<file path="src/rtl/mem_arbiter_pkg.sv">
// Shared encodings for the two-requester unified memory arbiter.
// Access sizes, FSM states, grant ids and the default idle address.
package mem_arbiter_pkg;

  localparam logic [1:0] SIZE_B = 2'b00;
  localparam logic [1:0] SIZE_H = 2'b01;
  localparam logic [1:0] SIZE_W = 2'b10;

  localparam logic GRANT_IF = 1'b0;
  localparam logic GRANT_D  = 1'b1;

  localparam logic [31:0] DEFAULT_BASE_ADDR = 32'h0100_0000;

  typedef enum logic {
    ST_IDLE   = 1'b0,
    ST_RMW_WR = 1'b1
  } arb_state_e;

  // Size 11 is reserved and behaves as a full word.
  function automatic logic is_word_size(input logic [1:0] size);
    return size[1];
  endfunction

endpackage

</file>
<file path="src/rtl/mem_arbiter_store_merge.sv">
// Builds the word written back by a sub-word store: the old memory word
// with its low byte or low half replaced from right-justified store data.
module mem_arbiter_store_merge
  import mem_arbiter_pkg::*;
(
  input  logic [31:0] old_word,
  input  logic [31:0] wdata,
  input  logic [1:0]  size,
  output logic [31:0] merged
);

  always_comb begin
    merged = wdata;
    case (size)
      SIZE_B:  merged = {old_word[31:8], wdata[7:0]};
      SIZE_H:  merged = {old_word[31:16], wdata[15:0]};
      default: merged = wdata;
    endcase
  end

endmodule

</file>
<file path="src/rtl/mem_arbiter.sv">
// Arbitrates one single-port memory between instruction fetch and data
// load/store; sub-word stores take an extra write cycle (read-modify-write).
module mem_arbiter
  import mem_arbiter_pkg::*;
#(
  parameter logic [31:0] BASE_ADDR = DEFAULT_BASE_ADDR,
  parameter bit          RR_ENABLE = 1'b1
) (
  input  logic        clock,
  input  logic        reset,
  input  logic        if_req_valid,
  input  logic [31:0] if_req_addr,
  output logic        if_req_ready,
  output logic        if_rsp_valid,
  output logic [31:0] if_rsp_data,
  input  logic        d_req_valid,
  input  logic        d_req_write,
  input  logic [1:0]  d_req_size,
  input  logic [31:0] d_req_addr,
  input  logic [31:0] d_req_wdata,
  output logic        d_req_ready,
  output logic        d_rsp_valid,
  output logic [31:0] d_rsp_data,
  output logic        mem_read_write,
  output logic [31:0] mem_address,
  output logic [31:0] mem_data_in,
  input  logic [31:0] mem_data_out,
  output arb_state_e  dbg_state
);

  // Handshake: a request is accepted in any cycle where valid and ready are
  // both high; ready is combinational and the requester must hold a stable
  // payload until then. Responses are single-cycle pulses with no ready.

  arb_state_e  state;
  arb_state_e  next_state;
  logic        last_grant;
  logic        grant_if;
  logic        grant_d;
  logic        d_is_rmw;
  logic [31:0] rmw_addr;
  logic [31:0] rmw_data;
  logic [31:0] merged;

  assign d_is_rmw  = d_req_write && !is_word_size(d_req_size);
  assign dbg_state = state;

  mem_arbiter_store_merge u_store_merge (
    .old_word (mem_data_out),
    .wdata    (d_req_wdata),
    .size     (d_req_size),
    .merged   (merged)
  );

  always_ff @(posedge clock) begin
    if (reset) state <= ST_IDLE;
    else       state <= next_state;
  end

  always_comb begin
    next_state = state;
    case (state)
      ST_IDLE:   if (grant_d && d_is_rmw) next_state = ST_RMW_WR;
      ST_RMW_WR: next_state = ST_IDLE;
      default:   next_state = ST_IDLE;
    endcase
  end

  always_comb begin
    grant_if       = 1'b0;
    grant_d        = 1'b0;
    mem_read_write = 1'b0;
    mem_address    = BASE_ADDR;
    mem_data_in    = 32'h0;
    case (state)
      ST_IDLE: begin
        if (!reset) begin
          if (if_req_valid && d_req_valid) begin
            if (RR_ENABLE && (last_grant == GRANT_D)) grant_if = 1'b1;
            else                                       grant_d  = 1'b1;
          end else begin
            grant_if = if_req_valid;
            grant_d  = d_req_valid;
          end
        end
        if (grant_if) begin
          mem_address = if_req_addr;
        end else if (grant_d) begin
          mem_address = d_req_addr;
          if (d_req_write && is_word_size(d_req_size)) begin
            mem_read_write = 1'b1;
            mem_data_in    = d_req_wdata;
          end
        end
      end
      ST_RMW_WR: begin
        // Reset must suppress the pending write so memory is left untouched.
        mem_read_write = !reset;
        mem_address    = rmw_addr;
        mem_data_in    = rmw_data;
      end
      default: ;
    endcase
  end

  assign if_req_ready = grant_if;
  assign d_req_ready  = grant_d;

  always_ff @(posedge clock) begin
    if (reset) begin
      last_grant   <= GRANT_D;
      if_rsp_valid <= 1'b0;
      if_rsp_data  <= 32'h0;
      d_rsp_valid  <= 1'b0;
      d_rsp_data   <= 32'h0;
      rmw_addr     <= 32'h0;
      rmw_data     <= 32'h0;
    end else begin
      if (grant_if)     last_grant <= GRANT_IF;
      else if (grant_d) last_grant <= GRANT_D;

      if_rsp_valid <= grant_if;
      if (grant_if) if_rsp_data <= mem_data_out;

      d_rsp_valid <= (grant_d && !d_is_rmw) || (state == ST_RMW_WR);
      if (grant_d && !d_is_rmw) d_rsp_data <= d_req_write ? 32'h0 : mem_data_out;
      else if (state == ST_RMW_WR) d_rsp_data <= 32'h0;

      if (grant_d && d_is_rmw) begin
        rmw_addr <= d_req_addr;
        rmw_data <= merged;
      end
    end
  end

endmodule

</file>
<file path="config.mk">
export PLATFORM = asap7
export DESIGN_NAME = mem_arbiter
export DESIGN_NICKNAME = d
export VERILOG_FILES = /design/src/rtl/mem_arbiter_pkg.sv /design/src/rtl/mem_arbiter_store_merge.sv /design/src/rtl/mem_arbiter.sv
export SDC_FILE = /design/constraint.sdc
export NUM_CORES = 1
export LEC_CHECK = 0
export BUFFER_PORTS_ARGS = -buffer_cell BUFx2_ASAP7_75t_R
export CAP_MARGIN = 20
export CORE_ASPECT_RATIO = 1.1
export CORE_UTILIZATION = 40
export CORNER = WC
export DETAILED_ROUTE_END_ITERATION = 16
export GPL_TIMING_DRIVEN = 0
export PLACE_DENSITY = 0.67
export SYNTH_ARGS = -nofsm -noshare
export SYNTH_HDL_FRONTEND = slang
export SYNTH_SLANG_ARGS = --single-unit
</file>
<file path="constraint.sdc">
# times in ps, capacitances in fF
create_clock -name clock -period 450 [get_ports clock]
set_clock_uncertainty 5 [all_clocks]
set_input_delay 45 -clock clock [delete_from_list [all_inputs] [get_ports clock]]
set_output_delay 45 -clock clock [all_outputs]
set_load 0.5 [all_outputs]
</file>
# Yosys cells after proc, flatten, opt, wreduce, memory -nomap -nowiden
# Cells that the tools add are included.
# word_totals
register_bits	132
in_bits	135
output_inout_bits	134
elab_cells	51
# op_classes
muxes	29
bitwise	1
n_eq_ne	1
reduce_logical	12
# ops
op	count
$mux 32	8
$pmux 32 s2	3
$mux 1	16
$logic_and 1x1->1	5
$pmux 1 s2	2
$reduce_bool 2->1	2
$logic_not 1->1	3
$eq 2x1->1 const B	1
$logic_not 2->1	1
$logic_or 1x1->1	1
$not 1->1	1

# Logic depth before layout (Yosys ltp)
# Gate-level depths: netlist (run 1).
# logic_depth
word_depth	8
mapped_depth	7
ltp_nobuf	4

# Cells and area by module
# A second synthesis (run 1) with hierarchy kept.
# unflattened
hier_cells	877
hier_area_um2	102.322
# by_module_without_submodules
module	cells_per_inst	seq_area_each_um2	area_each_um2	n_inst
mem_arbiter	814	38.491	96.345	1
mem_arbiter_store_merge	63	0.000	5.978	1

# Worst setup path after synthesis (run 1)
# Ideal clock, no wire load.
# synth_timing
path_type	register -> register
startpoint	reg state (netlist: dbg_state)
endpoint	reg if_rsp_data[10]
arrival_time_ps	348.0
path_buffers	1
path_slack_ps	68.2
required_time_ps	416.1
path_stages_with_launch	6
period_less_slack_ps	381.8
setup_time_ps	28.9
path_cell_list	DFFHQNx1 -> INVx1 -> OR4x1 -> INVx1 -> BUFx2 -> AO21x1
# synth_via
elab_chain_len	1
# synth_rtl
item	line_no	source
start, declared	mem_arbiter.sv:35	arb_state_e state;
start signal, assigned	mem_arbiter.sv:57	else state <= next_state;
$mux 1	mem_arbiter.sv:75	case (state)
end signal, assigned	mem_arbiter.sv:123	if (grant_if) if_rsp_data <= mem_data_out;
end, declared	mem_arbiter.sv:15	output logic [31:0] if_rsp_data,
# No other way between the ends.
# A chain may end at the register's enable or synchronous reset.

# Worst setup path after layout (run 1)
# layout_timing
startpoint	reg last_grant
endpoint	out mem_data_in[13]
# layout_via
elab_chain_len	7
word_cells_on_any_way	11
cone_classes	mux (11)
# layout_rtl
item	line_no	source
start, declared	mem_arbiter.sv:37	logic last_grant;
start signal, assigned	mem_arbiter.sv:111	last_grant <= GRANT_D;
start signal, assigned	mem_arbiter.sv:119	if (grant_if) last_grant <= GRANT_IF;
start signal, assigned	mem_arbiter.sv:120	else if (grant_d) last_grant <= GRANT_D;
$mux 1	mem_arbiter.sv:79	if (RR_ENABLE && (last_grant == GRANT_D)) grant_if = 1'b1;
$mux 1	mem_arbiter.sv:78	if (if_req_valid && d_req_valid) begin
$mux 1	mem_arbiter.sv:77	if (!reset) begin
$mux 1	mem_arbiter.sv:75	
$mux 32	mem_arbiter.sv:88	end else if (grant_d) begin
$mux 32 *	mem_arbiter.sv:86	if (grant_if) begin
$pmux 32 s2 *	mem_arbiter.sv:75	
end, declared	mem_arbiter.sv:26	output logic [31:0] mem_data_in,
# Every way passes the cells marked *; elsewhere a longest branch is shown, timed or not. The select of a mux whose other input is x is not followed.

==> impl_results.md, run 1 <==
* Avg WL per Cell at ~2.2 um
* Reg-to-Reg End: d_rsp_data[24]
* DRC errors left at 0
* M4 Usage GRT at under 10%
* Reg2reg setup slack at roughly 12 ps
* HP Class: in2reg
* Vias in the first global route at ~8600
* Drt pass-1 iters at 4
* CP arrival at around 480 ps
* Setup CP Type: reg2out
* Rel. slew slack at between 70% and 80%
* Hold depth at 4
* Post-synthesis simple-gate area fraction at under 10%
* DRT iter0 DRCs at 213
* Fin. max-slew vios at 0
* Pre-CTS setup slack at -39.5 ps
* Grt M3 use at between 20 and 25%
* Power Density at approximately 5400 nW/um2
* Largest family of logic cells by synthesized area: compound AO/OA/AOI/OAI gates
* GR Layer Usage M2 at 25.4%
* Area of placed instances at ~120 um2
* Gr ovfl total at 0
* DIE AREA at between 300 and 400 um2
* WHS at a little under 6 ps
* Status: finished, violations left
* Worst hold endpoint: d_rsp_data[23]
* Setup crit end kind: output port
* Setup Viol. Count Final at 67
* Xor/xnor share of the synthesized area at 0%
* Final HPWL from detailed placement at around 2200 um
* Netlist Area Pre-Place at 96.5 um2
* Num rows at 60
* RR Startpoint: last_grant
* Worst VDD drop at approximately 2.9 mV
* Unrepaired setup endpoints after global routing: yes
* IO buf count at about 270
* Post-synthesis compound-gate area fraction at approximately 35%
* Detailed Route WL at roughly 3100 um
* Synth Net Count at 932
* Sequential share of the synthesized area at around two fifths
* Ports at 269
* Final Cell Area at about 140 um2
* Routed Antenna Nets at 0
* Syn avg cell area at about 0.12 um2
* # Max-Cap Violations at 0
* Post-synthesis adder-cell area fraction at 0%
* Post-synthesis register bit count at 132
* Data required, critical path at 400 ps
* Global-route wire length before repair at roughly 4500 um
* Worst reg-to-reg path cell count at 6
* Starting Density at a little over 40%
* Crit Path Max Fanout at 5
* Syn Inst Count at approximately 800
* Core Box Area at between 200 and 250 um2
* CTS tree: built
* Worst Setup Start Kind: register
* H-tree depth at 4
* Root Buffer: BUFx4
* Final core occ at about three fifths
* Vias/cell at approximately 7
* Fin crit period at between 500 and 600 ps
* Lkg Pwr at about 2100 nW
* Reg clk slew, reported paths at 25 ps
* Share of post-route cells with drive strength above 1 at 59.5%
* Worst skew pair latency at ~130 ps
* Worst setup margin at -75.3 ps
* CTS sink count at roughly 130
* TritonCTS Buffers at 17
* Hold_sp: mem_data_out[23]
* Syn. warnings at 1
* Yosys cell types at 26
* Global route hottest layer: M2
* GRT Total Usage at 11.5%
* Die X at roughly 17 um
* Largest net degree at the start of global routing at 17
* Die H at 18.3 um
* Fin. Hold Viols at 0
* Final worst path period share at 117%
* Clk buf depth at 2
* Worst slew pin tran at 94.0 ps
* Antenna cells at 0
* Area Overhead vs Synth at 47.0%
* Nets@finish at around 1400
* Via count at 9362
* Failing checks: setup timing
* Max Clk Rate at between 1.5 and 2 GHz
* GPL Wtd Cong at around 0.55
==> how the worst max path moves through the flow <==
stage                    start              end  slack [ps]  cells after the start
floorplan            dbg_state  if_rsp_data[10]          68                      5
global placement     dbg_state     if_req_ready         -39                      5
detailed placement   dbg_state     if_req_ready         -40                      5
CTS                 last_grant  mem_address[13]         -74                      7
global route        last_grant  mem_data_in[28]         -87                      6
finish              last_grant  mem_data_in[13]         -75                      6
==> registers in the layout, summed over array words and instances, names as in the netlist <==
register / cells
dbg_state: 1
d_rsp_valid: 1
if_rsp_data: 32
rmw_addr: 32
if_rsp_valid: 1
last_grant: 1
d_rsp_data: 32
rmw_data: 32
==> power by group <==
part	leakage, nW	switching, mW	total, mW	internal (mW)
Combinational	1620	0.0616	0.149	0.0855
Clock	125	0.131	0.328	0.197
Sequential	347	0.00351	0.296	0.292
Total	2090	0.196	0.772	0.574
==> cell usage after synthesis <==
| master | instances | area [um2] |
|---|---|---|
| AO22x1 | 2 | 0.262 |
| BUFx6f | 5 | 0.729 |
| AOI211x1 | 1 | 0.175 |
| AND5x1 | 31 | 3.62 |
| NAND2x1 | 3 | 0.262 |
| AO22x2 | 30 | 4.37 |
| AND3x1 | 35 | 3.06 |
| AO21x1 | 136 | 11.9 |
| OR4x1 | 1 | 0.102 |
| AND2x2 | 3 | 0.262 |
| OAI22x1 | 1 | 0.146 |
| BUFx3 | 1 | 0.0875 |
| OAI21x1 | 1 | 0.117 |
| NAND3x1 | 1 | 0.160 |
| NOR3x1 | 1 | 0.160 |
| BUFx2 | 133 | 9.70 |
| NAND2x2 | 1 | 0.146 |
| AO221x1 | 32 | 4.67 |
| NOR2x1 | 1 | 0.0875 |
| AND4x1 | 1 | 0.102 |
| INVx3 | 1 | 0.0729 |
| OA21x2 | 41 | 4.18 |
| INVx1 | 138 | 6.04 |
| DFFHQNx1 | 132 | 38.5 |
| AOI21x1 | 1 | 0.117 |
| OA211x2 | 64 | 7.46 |
==> per-layer routing <==
metal  share of wire [%]  routed length (um)
M2                    37                1130
M3                    46                1410
M4                    12                 379
M5                   4.1                 125
M6                     0                   0
M7                     0                   0
==> worst max-delay path, cell delays in order (launching register included) <==
cell	delay, ps
DFFHQNx1	87
OA211x2	75
BUFx12f	42
BUFx12f	29
AND5x2	43
AO21x1	36
BUFx3	29
==> stage by stage <==
step | setup TNS, ps | power (mW) | cells
after global routing | -5360 | 0.791 | 1366
final | -4484 | 0.772 | 1366
after global placement | -1901 | 0.425 | 1183
after floorplan | 0 | 0.377 | 797
after detailed placement | -1734 | 0.425 | 1183
after CTS | -5829 | 0.765 | 1336
==> layout make-up <==
class | instances | area, um2
fillers | 1261 | 97.0
repair buffers | 419 | 32.2
flip-flops and latches | 132 | 38.5
inverters | 139 | 6.18
clock inverters | 10 | 1.95
plain buffers | 137 | 11.8
multi-input cells | 387 | 42.8
well taps | 120 | 3.50
clock buffers | 22 | 4.96
==> repair_timing <==
action	4_1_cts	5_1_grt
gates cloned	3	2
resized for setup	54	70
hold endpoints to repair	120	19
hold buffers	113	16
setup buffers	6	14
setup endpoints to repair	97	146
pin swaps	9	17
==> placed cells by master, fill, tap and decap left out, types with 5 or more instances in the layout <==
cell,count
AND3x1,33
AND5x1,24
AND5x2,7
AO21x1,136
AO221x1,32
AO22x2,30
BUFx10,17
BUFx12f,9
BUFx2,476
BUFx3,60
BUFx6f,10
DFFHQNx1,132
INVx1,136
INVx5,5
OA211x2,64
OA21x2,41
==> kinds of logic (layout without fill, tap and decap cells) <==
family                 after synthesis  count (layout)
AO/OA/AOI/OAI                      309             309
flip-flops                         132             132
AND/OR/NAND/NOR                     78              78
buffers and inverters              278             727
Power figures use the tool's default switching activity.
==> inputs of run 2 (changes only) <==
Settings changed: PLACE_DENSITY 0.67 to 0.66, SYNTH_HIERARCHICAL from default to 1, SYNTH_MINIMUM_KEEP_SIZE from default to 0.
==> run 2 against run 1 <==
  * The run still ends with setup timing unresolved
  * Clock-buffer cell count up 2
  * First-iteration DRC count fell by 19%
  * Utilization fell by 2.0 points
  * Global-route usage fell by 0.35 points
  * Synthesized cell count grew 10%
  * Critical path type unchanged
  * Worst setup slack gained 11 ps
  * Synthesized area is 6.1% higher
  * Die area grew 5.4%
  * Clock power increased by 3%
  * Power increased by 0.75%
==> impl_results.md, run 2 <==
* Status: finished, violations left
* Failing checks: setup timing
* Post-synth top cells: AO21x1 (148), INVx1 (139), BUFx2 (137), DFFHQNx1 (132), AND3x1 (66)
* Data required, critical path at around 400 ps
* Synth Net Count at around 1000
* GPL Wtd Cong at ~0.55
* Max Clk Rate at between 1.5 and 2 GHz
* Share of post-route cells with drive strength above 1 at a little under three fifths
* Post-synthesis register bit count at ~130
* Clock Power Share at 43.2%
* Most frequent cells in the layout: BUFx2 (492), AO21x1 (148), INVx1 (137)
* Fin crit period at 514 ps
* Reg clk slew, reported paths at roughly 24 ps
* Unrepaired setup endpoints after global routing: yes
* Worst slew pin tran at between 100 and 150 ps
* TritonCTS Buffers at 17
* Worst VDD drop at around 2.9 mV
* Sequential share of the synthesized area at a little under two fifths
* Worst reg-to-reg path cell count at 8
* Switching Share at roughly a quarter
* Final core occ at between 50% and 60%
* # Max-Cap Violations at 0
* Ports at 269
* Num rows at between 60 and 70
* Area Overhead vs Synth at 40.3%
* Antenna cells at 0
* M4 routed WL at about 370 um
* CP arrival at between 400 and 500 ps
* Rel. slew slack at 64.8%
* Netlist Area Pre-Place at between 100 and 150 um2
* Clk buf depth at 2
* Setup CP Type: reg2out
* Die X at 17.2 um
* Avg WL per Cell at around 2.2 um
* Power Density at roughly 5400 nW/um2
* Final worst path period share at 114%
* HP Class: in2reg
* Area of placed instances at about 130 um2
* Starting Density at about two fifths
* Post-synthesis async set-or-reset flop share at 0%
* Top Layer Used: M5
* Internal power at ~590 uW
* Final Cell Area at between 100 and 150 um2
* IO buf count at approximately 270
* Worst skew pair latency at around 120 ps
* DRC errors left at 0
* Sequential share of power at a little under two fifths
* CTS tree: built
* Largest cells by area after synthesis: DFFHQNx1 (38%), AO21x1 (13%), BUFx2 (9.8%), OA211x2 (7.4%), INVx1 (5.9%)
* Largest net degree at the start of global routing at 17
* Syn. warnings at 33
* Top FF cell, synth: DFFHQNx1
* Drt pass-1 iters at 4
* Net Sw Power at ~190 uW
* Syn avg cell area at ~0.12 um2
* Yosys cell types at 26
* Filler cell count at ~1400
* Nets@finish at 1429
* Gr ovfl total at 0
* Fin. max-slew vios at 0
* M3 WL at roughly 1400 um
* Setup Viol. Count Final at 66
* Hold depth at 4
* Most common cell in the netlist: AO21x1
* Vias in the first global route at around 9000
* Reg2reg setup slack at about 13 ps
* Synth area leader: DFFHQNx1
* Root Buffer: BUFx4
* Routed Antenna Nets at 0
* Crit. Startpoint: last_grant
* Worst hold endpoint: d_rsp_data[12]
* Global-route wire length before repair at 4610 um
* CTS sink count at around 130
* Die H at roughly 19 um
* Fin. Hold Viols at 0
* Worst Setup Start Kind: register
* H-tree depth at 4
* Setup crit end kind: output port
* DRT iter0 DRCs at roughly 170
* RR Startpoint: last_grant
* DIE AREA at between 300 and 400 um2
* Detailed Route WL at 3080 um
* Crit Path Max Fanout at 10
* Via count at around 9700
* Syn Inst Count at between 800 and 900
* Hold_sp: mem_data_out[12]
* Lkg Pwr at 2130 nW
* Worst setup margin at -64.1 ps
* Vias/cell at 6.76
* Final HPWL from detailed placement at about 2300 um
* Comb power frac at between 10% and 20%
* WHS at approximately 4.7 ps
* M2 WL at 1160 um
* GRT Total Usage at 11.2%
* Reg-to-Reg End: rmw_addr[14]
* Share of the synthesized area in the top cell type at approximately 38%
* Most common cell after layout, fill and taps aside: BUFx2
* Core Box Area at approximately 250 um2
==> run 2: worst max-delay path by stage <==
| stage | to | slack [ps] | depth (start not counted) |
|---|---|---|---|
| 2_1_floorplan | if_rsp_data[10] | 77 | 5 |
| 3_3_place_gp | if_req_ready | -19 | 5 |
| 3_5_place_dp | if_req_ready | -22 | 5 |
| 4_1_cts | mem_data_in[27] | -64 | 6 |
| 5_1_grt | mem_data_in[23] | -79 | 6 |
| 6_report | mem_data_in[28] | -64 | 6 |
==> run 2: power groups by stage <==
stage,Sequential [mW],Clock (mW),Combinational [mW]
detailed placement,0.305,0,0.126
floorplan,0.305,0,0.0787
global placement,0.305,0,0.126
CTS,0.296,0.339,0.143
global route,0.296,0.348,0.153
finish,0.296,0.337,0.146
==> run 2: what timing repair did <==
item	4_1_cts	5_1_grt
setup buffers	11	5
endpoints found under the hold margin	97	12
hold buffers	106	11
pin swaps	3	1
setup endpoints to repair	97	98
resized for setup	46	33
==> run 2: critical path, cell delays in order, from the launching register on <==
cell	delay [ps]
DFFHQNx1	87
BUFx3	35
OA211x2	57
BUFx6f	40
AND5x1	62
AO21x1	31
BUFx3	28
==> run 2: kinds of logic after synthesis <==
kind of cell,after synthesis,synth area share [%]
flops,132,37.6
compound gates,294,30.0
simple gates,124,11.6
buf+inv,327,20.7
==> run 2: layer usage <==
metal | track usage, % | up-vias
M5 | 3.86 | 0
M7 | 0 | -
M3 | 21.5 | 652
M6 | 0 | 0
M2 | 24.4 | 5054
M1 | - | 3804
M4 | 5.05 | 146
==> run 2: per-stage QoR <==
stage	std cells	power (mW)	setup WS (ps)	setup TNS (ps)
floorplan	877	0.383	76.5	0
global placement	1266	0.431	-18.5	-155
detailed placement	1266	0.431	-21.6	-265
CTS	1413	0.778	-64.3	-3522
global route	1429	0.797	-79.4	-4559
finish	1429	0.778	-64.1	-3439
==> run 2: area by class of cell <==
type / instances / area (um2) / share of cell area, %
repair buffers: 400 / 29.8 / 20.7
flip-flops and latches: 132 / 38.5 / 26.8
clock buffers: 24 / 5.47 / 3.81
well taps: 122 / 3.56 / 2.48
multi-input cells: 418 / 42.8 / 29.8
inverters: 141 / 6.25 / 4.36
plain buffers: 184 / 15.8 / 11.0
clock inverters: 8 / 1.43 / 0.995
